[src/rtl/cc_bus_arbiter_pkg.sv]
// Shared encodings for the CPU data bus arbiter: FSM states, source types
// and default code widths.
package cc_bus_arbiter_pkg;

    localparam logic [1:0] ST_IDLE    = 2'd0;
    localparam logic [1:0] ST_SETUP   = 2'd1;
    localparam logic [1:0] ST_HOLD    = 2'd2;
    localparam logic [1:0] ST_RECOVER = 2'd3;

    localparam logic SRC_REGISTER = 1'b1;
    localparam logic SRC_CONTROL  = 1'b0;

    localparam int REG_CODE_W = 5;
    localparam int CTL_CODE_W = 6;

endpackage

[src/rtl/cc_bus_arbiter_picker.sv]
// Combinational round-robin picker: first asserted request at or above the
// pointer, wrapping past the top index.
module cc_rr_priority_picker #(
    parameter int NUM_REQ = 4,
    parameter int PTR_W   = $clog2(NUM_REQ)
) (
    input  logic [NUM_REQ-1:0] req,
    input  logic [PTR_W-1:0]   pointer,
    output logic [NUM_REQ-1:0] winner,
    output logic               any
);

    localparam logic [PTR_W:0] NUM_REQ_W = (PTR_W+1)'(NUM_REQ);

    logic [PTR_W:0]   sum;
    logic [PTR_W-1:0] idx;
    logic             found;

    always_comb begin
        winner = '0;
        found  = 1'b0;
        sum    = '0;
        idx    = '0;
        for (int k = 0; k < NUM_REQ; k++) begin
            sum = {1'b0, pointer} + (PTR_W+1)'(k);
            if (sum >= NUM_REQ_W) begin
                sum = sum - NUM_REQ_W;
            end
            idx = sum[PTR_W-1:0];
            if (!found && req[idx]) begin
                winner[idx] = 1'b1;
                found       = 1'b1;
            end
        end
    end

    assign any = |req;

endmodule

[src/rtl/cc_bus_arbiter.sv]
// Round-robin owner of the CPU data bus mux with a per-grant hold watchdog.
// All outputs are registered; mux inputs keep their value between grants.
//
//  state   | meaning
//  IDLE    | sample requests, pick winner from rr pointer
//  SETUP   | grant up, mux inputs settling, valid low
//  HOLD    | valid high, hold counter running
//  RECOVER | bus turnaround, advance pointer past last owner
module cc_bus_arbiter
    import cc_bus_arbiter_pkg::*;
#(
    parameter int NUM_REQ                         = 4,
    parameter int DATAWIDTH_MUX_SELECTION_REG     = REG_CODE_W,
    parameter int DATAWIDTH_MUX_SELECTION_CONTROL = CTL_CODE_W,
    parameter int MAX_HOLD                        = 8
) (
    input  logic                                               CC_BUSARB_CLOCK_50,
    input  logic                                               CC_BUSARB_RESET_InLow,
    input  logic [NUM_REQ-1:0]                                 CC_BUSARB_request_InBUS,
    input  logic [NUM_REQ-1:0]                                 CC_BUSARB_srcType_InBUS,
    input  logic [NUM_REQ*DATAWIDTH_MUX_SELECTION_CONTROL-1:0] CC_BUSARB_code_InBUS,
    output logic [NUM_REQ-1:0]                                 CC_BUSARB_grant_OutBUS,
    output logic                                               CC_BUSARB_valid_Out,
    output logic                                               CC_BUSARB_selector_Out,
    output logic [DATAWIDTH_MUX_SELECTION_REG-1:0]             CC_BUSARB_registro_OutBUS,
    output logic [DATAWIDTH_MUX_SELECTION_CONTROL-1:0]         CC_BUSARB_control_OutBUS,
    output logic                                               CC_BUSARB_timeout_Out
);

    localparam int RW    = DATAWIDTH_MUX_SELECTION_REG;
    localparam int CW    = DATAWIDTH_MUX_SELECTION_CONTROL;
    localparam int PTR_W = $clog2(NUM_REQ);
    localparam int CNT_W = $clog2(MAX_HOLD + 1);

    localparam logic [CNT_W-1:0] HOLD_LIMIT = CNT_W'(MAX_HOLD);
    localparam logic [PTR_W-1:0] LAST_IDX   = PTR_W'(NUM_REQ - 1);

    logic [1:0]         state;
    logic [1:0]         stateNext;
    logic [PTR_W-1:0]   pointer;
    logic [PTR_W-1:0]   ownerIdx;
    logic [PTR_W-1:0]   winIdx;
    logic [NUM_REQ-1:0] winner;
    logic               reqAny;
    logic [CNT_W-1:0]   holdCnt;
    logic               ownerReq;
    logic               holdExpired;
    logic               latchWinner;
    logic               srcSel;
    logic [CW-1:0]      codeSel;

    cc_rr_priority_picker #(
        .NUM_REQ (NUM_REQ),
        .PTR_W   (PTR_W)
    ) uPicker (
        .req     (CC_BUSARB_request_InBUS),
        .pointer (pointer),
        .winner  (winner),
        .any     (reqAny)
    );

    always_comb begin
        winIdx  = '0;
        srcSel  = SRC_CONTROL;
        codeSel = '0;
        for (int i = 0; i < NUM_REQ; i++) begin
            if (winner[i]) begin
                winIdx  = PTR_W'(i);
                srcSel  = CC_BUSARB_srcType_InBUS[i];
                codeSel = CC_BUSARB_code_InBUS[i*CW +: CW];
            end
        end
    end

    assign ownerReq    = CC_BUSARB_request_InBUS[ownerIdx];
    assign holdExpired = (holdCnt == HOLD_LIMIT);
    assign latchWinner = (state == ST_IDLE) && reqAny;

    always_comb begin
        stateNext = state;
        case (state)
            ST_IDLE: begin
                if (reqAny) begin
                    stateNext = ST_SETUP;
                end
            end
            ST_SETUP: begin
                stateNext = ownerReq ? ST_HOLD : ST_RECOVER;
            end
            ST_HOLD: begin
                if (!ownerReq || holdExpired) begin
                    stateNext = ST_RECOVER;
                end
            end
            ST_RECOVER: begin
                stateNext = ST_IDLE;
            end
            default: begin
                stateNext = ST_IDLE;
            end
        endcase
    end

    always_ff @(posedge CC_BUSARB_CLOCK_50 or negedge CC_BUSARB_RESET_InLow) begin
        if (!CC_BUSARB_RESET_InLow) begin
            state    <= ST_IDLE;
            pointer  <= '0;
            ownerIdx <= '0;
            holdCnt  <= '0;
        end else begin
            state <= stateNext;
            if (latchWinner) begin
                ownerIdx <= winIdx;
            end
            if (state == ST_IDLE) begin
                holdCnt <= '0;
            end else if (stateNext == ST_HOLD) begin
                holdCnt <= holdCnt + 1'b1;
            end
            if (state == ST_RECOVER) begin
                pointer <= (ownerIdx == LAST_IDX) ? '0 : ownerIdx + 1'b1;
            end
        end
    end

    // Watchdog release is distinguished from a normal drop only by the timeout pulse.
    always_ff @(posedge CC_BUSARB_CLOCK_50 or negedge CC_BUSARB_RESET_InLow) begin
        if (!CC_BUSARB_RESET_InLow) begin
            CC_BUSARB_grant_OutBUS <= '0;
            CC_BUSARB_valid_Out    <= 1'b0;
            CC_BUSARB_timeout_Out  <= 1'b0;
        end else begin
            CC_BUSARB_valid_Out   <= (stateNext == ST_HOLD);
            CC_BUSARB_timeout_Out <= (state == ST_HOLD) && ownerReq && holdExpired;
            if (latchWinner) begin
                CC_BUSARB_grant_OutBUS <= winner;
            end else if (stateNext == ST_RECOVER) begin
                CC_BUSARB_grant_OutBUS <= '0;
            end
        end
    end

    // Mux inputs only move on a new grant so the bus sees no glitch between owners.
    always_ff @(posedge CC_BUSARB_CLOCK_50 or negedge CC_BUSARB_RESET_InLow) begin
        if (!CC_BUSARB_RESET_InLow) begin
            CC_BUSARB_selector_Out    <= 1'b0;
            CC_BUSARB_registro_OutBUS <= '0;
            CC_BUSARB_control_OutBUS  <= '0;
        end else if (latchWinner) begin
            if (srcSel == SRC_REGISTER) begin
                CC_BUSARB_selector_Out    <= 1'b1;
                CC_BUSARB_registro_OutBUS <= codeSel[RW-1:0];
                CC_BUSARB_control_OutBUS  <= '0;
            end else begin
                CC_BUSARB_selector_Out    <= 1'b0;
                CC_BUSARB_registro_OutBUS <= '0;
                CC_BUSARB_control_OutBUS  <= codeSel;
            end
        end
    end

endmodule
[config.mk]
export PLATFORM = ihp-sg13g2
export DESIGN_NAME = cc_bus_arbiter
export DESIGN_NICKNAME = d
export VERILOG_FILES = /design/src/rtl/cc_bus_arbiter_pkg.sv /design/src/rtl/cc_bus_arbiter_picker.sv /design/src/rtl/cc_bus_arbiter.sv
export SDC_FILE = /design/constraint.sdc
export NUM_CORES = 1
export LEC_CHECK = 0
export ABC_AREA = 1
export BUFFER_PORTS_ARGS = -buffer_cell sg13g2_buf_2
export CAP_MARGIN = 20
export CELL_PAD_IN_SITES_DETAIL_PLACEMENT = 0
export CELL_PAD_IN_SITES_GLOBAL_PLACEMENT = 2
export CORE_UTILIZATION = 29
export DETAILED_ROUTE_END_ITERATION = 8
export GPL_TIMING_DRIVEN = 0
export PLACE_DENSITY = 0.88
export SLEW_MARGIN = 10
export SYNTH_ARGS = -nofsm -noshare
export SYNTH_HDL_FRONTEND = slang
export SYNTH_SLANG_ARGS = --single-unit
[constraint.sdc]
create_clock -name CC_BUSARB_CLOCK_50 -period 1.3 [get_ports CC_BUSARB_CLOCK_50]
set_input_delay 0.13 -clock CC_BUSARB_CLOCK_50 [delete_from_list [all_inputs] [get_ports CC_BUSARB_CLOCK_50]]
set_output_delay 0.13 -clock CC_BUSARB_CLOCK_50 [all_outputs]
set_load 0.02 [all_outputs]
==> results of run 1 <==
==> logic make-up (layout without fill, tap and decap cells) <==
logic type	Yosys count	after routing	synth area share
buffers and inverters	23	111	0.0790
xor gates and xnor gates	2	2	0.00950
DFF	28	28	0.449
and+or+nand+nor	139	139	0.380
AOI/OAI and AO/OA	25	25	0.0824
==> cells in the mapped netlist, types with 3 or more instances <==
master	count
sg13g2_nand2_1	70
sg13g2_dfrbpq_1	28
sg13g2_nand3_1	19
sg13g2_nor2_1	15
sg13g2_nand2_2	14
sg13g2_inv_1	13
sg13g2_a22oi_1	12
sg13g2_o21ai_1	8
sg13g2_nor2b_1	5
sg13g2_nor3_1	5
sg13g2_a21oi_1	4
sg13g2_buf_4	4
sg13g2_nor2_2	3
sg13g2_nor2b_2	3
==> routing by layer <==
metal   up-vias  GRT usage
Metal5        -          0
Metal2      694      0.116
Metal1      908          -
Metal3       22     0.0937
Metal4        0          0
==> per-stage QoR <==
stage	total power, mW	instance area, um2	worst slack (ns)
floorplan	3.12	3060	0.00256
global route	4.94	4070	-0.335
CTS	4.55	4000	-0.181
global placement	3.64	3520	-0.224
finish	4.60	4070	-0.222
detailed placement	3.68	3580	-0.520
==> layout make-up <==
cell class                      count  area, um2
Inverter                           16        107
Sequential cell                    28       1380
Fill cell                         660       5980
Multi-Input combinational cell    166       1530
Timing Repair Buffer               83        844
Buffer                              7        143
Clock buffer                        5       72.6
==> power breakdown <==
group	internal, mW	switching [mW]
registers	1.61	0.119
clock network	0.142	0.176
logic	1.21	1.34
==> tightest hold or removal path, cell delays in order <==
cell and delay, ns:
sg13g2_buf_2 0.05, sg13g2_a22oi_1 0.05, sg13g2_nand2_1 0.04, sg13g2_nand2_1 0.05
sg13g2_nand2_1 0.03
==> path summary, 6_finish.rpt <==
| path | from | endpoint | slack (ns) | cells after the start |
|---|---|---|---|---|
| hold reg to reg | CC_BUSARB_selector_Out | CC_BUSARB_selector_Out | 0.29 | 2 |
| min in group asynchronous | CC_BUSARB_RESET_InLow | holdCnt[1] | 0.23 | 2 |
| setup reg to reg | pointer[0] | CC_BUSARB_control_OutBUS[5] | -0.22 | 17 |
| hold / removal | CC_BUSARB_code_InBUS[5] | CC_BUSARB_control_OutBUS[5] | 0.21 | 5 |
| setup / recovery | pointer[0] | CC_BUSARB_control_OutBUS[5] | -0.22 | 17 |
| max in group asynchronous | CC_BUSARB_RESET_InLow | holdCnt[0] | 0.53 | 4 |
==> state kept, by name (all words and copies together), names as in the netlist <==
register                   count
CC_BUSARB_selector_Out         1
CC_BUSARB_registro_OutBUS      5
ownerIdx                       2
holdCnt                        4
CC_BUSARB_timeout_Out          1
CC_BUSARB_grant_OutBUS         4
CC_BUSARB_valid_Out            1
pointer                        2
state                          2
CC_BUSARB_control_OutBUS       6
==> what timing repair did <==
item | 4_1_cts | 5_1_grt
setup buffers | 20 | 4
endpoints found under the setup margin | 19 | 20
resized for setup | 27 | 11
pin swaps | 14 | 11
hold buffers | 0 | 0
==> impl_metrics.ini, run 1 <==
[global_route]
grtUsageTotal = 0.0519
grt_pass1_vias = 1791
grt_overflow = 0
grt_antenna_before_repair = 0
grt_start_max_net_pins = 9
grt_pass1_wl_um = 11200

[layout]
finalCoreUtilization = 0.405
number_of_standard_cells_in_the_final_layout_excluding_fillers = 305
layout-area-overhead-vs-synth_pct = 33.1
final_net_count = 341
final_common_cell = sg13g2_buf_2
antennaDiodeCount = 0
commonest_cells_after_routing_fill_and_taps_aside = sg13g2_buf_2, sg13g2_nand2_1, sg13g2_nand2_2
post_route_cells_drive_above_1_share = 0.397

[worst_setup_path]
worstPathBufferInverterCount = 4
path_class = flip-flop to flip-flop
critical-path-top-cell-by-count = sg13g2_nand2_2
critPathMaxStageDelay_ns = 0.21
cp.arrival_ns = 1.61
critical-path-top-delay-family = simple AND/OR/NAND/NOR gates
critPathLaunchType = flip-flop
worstPathCellList = buf_16 -> buf_16 -> nor2_2 -> nand2_2 -> nand2_1 -> nor2_1 -> nand2_2 -> nor2b_1 -> nor2b_2 -> nand3_1 -> buf_8 -> nand2_2 -> nand2_2 -> nor3_2 -> buf_2 -> nand2_1 -> nand2_1
crit_slowest_cell = sg13g2_dfrbpq_2
required_ns = 1.38
crit_fanout = 8
worst_setup_path_end_kind = flip-flop

[floorplan]
floorplan.die.width_um = 138
fp-row-count = 26
overall_die_area_um2 = 18900
floorplan.die.height_um = 138
floorplan.initialDensity = 0.304
pin_count = 52
tapCellCount = 0
design.core.area_um2 = 10000

[sta]
setup-tns-final_ns = -2.49
min_period_ns = 1.52
final.hold.worst_slack_ns = 0.213
slew_headroom = 0.893
final-hold-violation-count = 0
maxSlewViolCount = 0
fanout_violations = 0
period_share = 1.17
grt_setup_unrepaired = true
max_clock_freq_mhz = 657
setup_viol = 18
skew_ns = 0.00426
fin_ws_ns = -0.222
max_slew.worst_pin.slew_ns = 0.269

[placement]
place_inst = 276
hpwl_um = 5300
port_buffers = 51
gpl.final_weighted_congestion = 0.574

[clock_network]
clock-sinks = 28
cts.reportedPaths.clkPinSlew_ns = 0.05
cts_buffers = 5
clock_tree_from_tritoncts = done
cts_root_buffer_type = sg13g2_buf_4
insertion_delay_ns = 0.20
max-clock-path-buffers = 2
cts_htree_levels = 2

[synth]
synth_seq_area_share = 0.449
mean_instance_size_in_the_synthesized_netlist_um2 = 14.1
synth_area_leaders = sg13g2_dfrbpq_1, sg13g2_nand2_1, sg13g2_nand3_1, sg13g2_nand2_2, sg13g2_a22oi_1
yosys_warnings = 1
ys_dominant_reg_cell = sg13g2_dfrbpq_1
synth_seq_cells = 28
yosys.area.top_type = sg13g2_dfrbpq_1
synth.top_cell.area_share = 0.449
net_count_after_synthesis = 251
post_synthesis_instance_total = 217
syn_area_um2 = 3060
synthDistinctLibCells = 28

[detailed_routing]
post_drt_via_cell_ratio = 5.32
dr.max_layer_used = Metal4
number_of_nets_with_antenna_violations_after_detailed_routing = 0
detail_route.iter0.violations = 102
drtPass1Iterations = 4
remaining_drc_errors = 0
wire_per_inst_um = 23.2
metal4_length_um = 85
routed-via-count = 1624
detail_route.wirelength.metal2_um = 3470
metal3_length_um = 3530
drt_wl_total_um = 7090

[job]
cap_violations = 0

[run_status]
failing_checks = setup timing
outcome = complete, but fails checks

[min_path]
worstHoldPathType = primary input to flip-flop

[power]
static-leakage-power_nw = 395
p_per_area_nw_per_um2 = 1130
vdd_drop_max_v = 0.0153
Note: power is estimated with default switching activity, not from simulation.
==> run 2: changes to the inputs <==
--- a/config.mk
+++ b/config.mk
@@ -5,15 +5,16 @@
 export SDC_FILE = /design/constraint.sdc
 export NUM_CORES = 1
 export LEC_CHECK = 0
-export ABC_AREA = 1
+export ABC_AREA = 0
 export BUFFER_PORTS_ARGS = -buffer_cell sg13g2_buf_2
 export CAP_MARGIN = 20
 export CELL_PAD_IN_SITES_DETAIL_PLACEMENT = 0
 export CELL_PAD_IN_SITES_GLOBAL_PLACEMENT = 2
-export CORE_UTILIZATION = 29
+export CORE_UTILIZATION = 30
 export DETAILED_ROUTE_END_ITERATION = 8
 export GPL_TIMING_DRIVEN = 0
-export PLACE_DENSITY = 0.88
+export MAX_ROUTING_LAYER = Metal4
+export PLACE_DENSITY = 0.87
 export SLEW_MARGIN = 10
 export SYNTH_ARGS = -nofsm -noshare
 export SYNTH_HDL_FRONTEND = slang
==> impl_metrics.ini, run 2 <==
[run_status]
outcome = finished, final reports clean

[detailed_routing]
drtPass1Iterations = 4
metal4_length_um = 49
detail_route.iter0.violations = 45
drt_wl_total_um = 6280
routed-via-count = 1405
dr.max_layer_used = Metal4
wire_per_inst_um = 27.2
remaining_drc_errors = 0
number_of_nets_with_antenna_violations_after_detailed_routing = 0
post_drt_via_cell_ratio = 6.08
detail_route.wirelength.metal2_um = 3410
metal3_length_um = 2820

[sta]
skew_ns = 0.00597
final-hold-violation-count = 0
setup_viol = 0
maxSlewViolCount = 0
period_share = 0.941
min_period_ns = 1.22
fin_ws_ns = 0.0766
max_clock_freq_mhz = 817
fanout_violations = 0
slew_headroom = 0.906
max_slew.worst_pin.slew_ns = 0.236

[layout]
final_net_count = 267
antennaDiodeCount = 0
num-fill-cells = 607
layout-area-overhead-vs-synth_pct = 26.0
layout.area.seq_um2 = 1380
number_of_standard_cells_in_the_final_layout_excluding_fillers = 231
largest_reg_flops = 6
post_route_cells_drive_above_1_share = 0.377
final_common_cell = sg13g2_buf_2
multiInputGateArea_um2 = 1220
registers.top_by_ff_count = CC_BUSARB_control_OutBUS
commonest_cells_after_routing_fill_and_taps_aside = sg13g2_buf_2, sg13g2_dfrbpq_1, sg13g2_a221oi_1
reg_top3 = CC_BUSARB_control_OutBUS (6), CC_BUSARB_registro_OutBUS (5)

[global_route]
grt_pass1_vias = 1540
grt_pass1_wl_um = 9810
grtUsageTotal = 0.0697
grt_start_max_net_pins = 9
grt_antenna_before_repair = 0
grt_overflow = 0

[clock_network]
cts_htree_levels = 2
postCtsHoldBufs = 0
insertion_delay_ns = 0.20
cts_root_buffer_type = sg13g2_buf_4
max-clock-path-buffers = 2
cts_buffers = 5
cts.reportedPaths.clkPinSlew_ns = 0.05
clock-sinks = 28
clock_tree_from_tritoncts = done

[floorplan]
pin_count = 52
overall_die_area_um2 = 17300
tapCellCount = 0
fp-row-count = 25
floorplan.die.height_um = 132
design.core.area_um2 = 9070
floorplan.die.width_um = 132
floorplan.initialDensity = 0.308

[synth]
synth_seq_area_share = 0.490
synth_seq_cells = 28
synth.top_cell.area_share = 0.490
synth_area_leaders = sg13g2_dfrbpq_1, sg13g2_a221oi_1, sg13g2_a21oi_1, sg13g2_and4_2, sg13g2_nor2_1
synth_top_cells_by_count = sg13g2_dfrbpq_1, sg13g2_a221oi_1, sg13g2_nor2_1
post_synthesis_instance_total = 157
synthDistinctLibCells = 27
yosys_warnings = 1
yosys.area.top_type = sg13g2_dfrbpq_1
synthMostInstantiatedCell = sg13g2_dfrbpq_1
ys_dominant_reg_cell = sg13g2_dfrbpq_1
net_count_after_synthesis = 191
syn_area_um2 = 2800
mean_instance_size_in_the_synthesized_netlist_um2 = 17.8

[worst_setup_path]
path_class = flip-flop to flip-flop
worst_reg2reg_path_endpoint = CC_BUSARB_control_OutBUS[4]
worstRegToRegCells = 9
worst_setup_path_end_kind = flip-flop
crit_fanout = 8
rrSetupSlack_ns = 0.08
cp.arrival_ns = 1.28
critPathLaunchType = flip-flop
required_ns = 1.35
worstReg2RegStart = pointer[0]

[power]
totalPowerFinal_mw = 3.77
static-leakage-power_nw = 362
vdd_drop_max_v = 0.00804
p_per_area_nw_per_um2 = 1070

[min_path]
timing.hold.worst_path_depth = 3
worstHoldEndpoint = CC_BUSARB_control_OutBUS[5]
hold_path_startpoint = CC_BUSARB_code_InBUS[5]
worstHoldPathType = primary input to flip-flop

[placement]
gpl.final_weighted_congestion = 0.601
post-place-ws_ns = -0.206
hpwl_um = 4950
port_buffers = 51
place_inst = 217

[job]
cap_violations = 0
run 2: cell count changes in the layout (fill, tap and decap cells not counted), sizes merged, moves of 5 or more:
| cell | delta |
|---|---|
| nand2 | -75 |
| a221oi | +18 |
| nand3 | -16 |
| buf | -12 |
| a22oi | -11 |
| a21oi | +9 |
| and4 | +7 |
| inv | -5 |
| nor3 | -5 |
| or2 | +5 |
run 2: worst max path at each step:
stage                                     from                      endpoint  slack, ns  depth (start not counted)
floorplan                           pointer[0]  CC_BUSARB_registro_OutBUS[0]       0.20                          8
finish                              pointer[0]   CC_BUSARB_control_OutBUS[4]       0.08                          9
detailed placement                    state[1]   CC_BUSARB_control_OutBUS[3]      -0.21                          8
global placement    CC_BUSARB_request_InBUS[0]   CC_BUSARB_control_OutBUS[2]      -0.03                          6
CTS                                 pointer[0]  CC_BUSARB_registro_OutBUS[4]       0.02                          9
global route                          state[0]   CC_BUSARB_control_OutBUS[4]      -0.01                          8
run 2: logic make-up (layout without fill, tap and decap cells):
kind of cell,Yosys count,count (layout),synth area share
XOR/XNOR,6,6,0.0311
AND/OR/NAND/NOR,59,59,0.202
AO/OA/AOI/OAI,42,42,0.178
flip-flops,28,28,0.490
multiplexers,2,2,0.0201
buffers and inverters,20,94,0.0778
run 2: metal layers:
metal | up-vias | track usage
Metal5 | - | -
Metal4 | 0 | 0
Metal3 | 16 | 0.0793
Metal2 | 645 | 0.127
Metal1 | 744 | -
run 2: stage by stage:
step,TNS (ns),area [um2],util,hold slack (ns)
after floorplan,0,2800,-,0.227
after global placement,-0.117,3260,0.359,0.280
after detailed placement,-1.84,3330,0.367,0.282
after CTS,0,3470,0.383,0.162
after global routing,-0.0241,3530,0.389,0.175
final,0,3530,0.389,0.170
run 2: critical path, stage by stage, from the launching register on:
cell and delay (ns):
sg13g2_dfrbpq_2 0.20, sg13g2_buf_8 0.07, sg13g2_buf_8 0.07, sg13g2_nor2b_2 0.03, sg13g2_o21ai_1 0.10, sg13g2_buf_2 0.14, sg13g2_and4_2 0.19, sg13g2_a221oi_1 0.04
sg13g2_buf_2 0.10, sg13g2_a221oi_1 0.13
run 2: final cells by class:
| class | instances | area share |
|---|---|---|
| Buffer | 8 | 0.0407 |
| Clock buffer | 5 | 0.0206 |
| Timing Repair Buffer | 70 | 0.184 |
| Multi-Input combinational cell | 109 | 0.347 |
| Sequential cell | 28 | 0.391 |
| Inverter | 11 | 0.0170 |
run 2: what timing repair did:
action / 4_1_cts / 5_1_grt
hold endpoints to repair: 0 / 0
setup buffers: 4 / 6
gates resized for setup: 6 / 6
setup endpoints to repair: 18 / 13
pin swaps: 2 / 6
run 2: where the power goes:
part / switching [mW] / total, mW / internal, mW
clock: 0.169 / 0.312 / 0.142
combinational: 0.813 / 1.59 / 0.774
sequential: 0.156 / 1.87 / 1.72
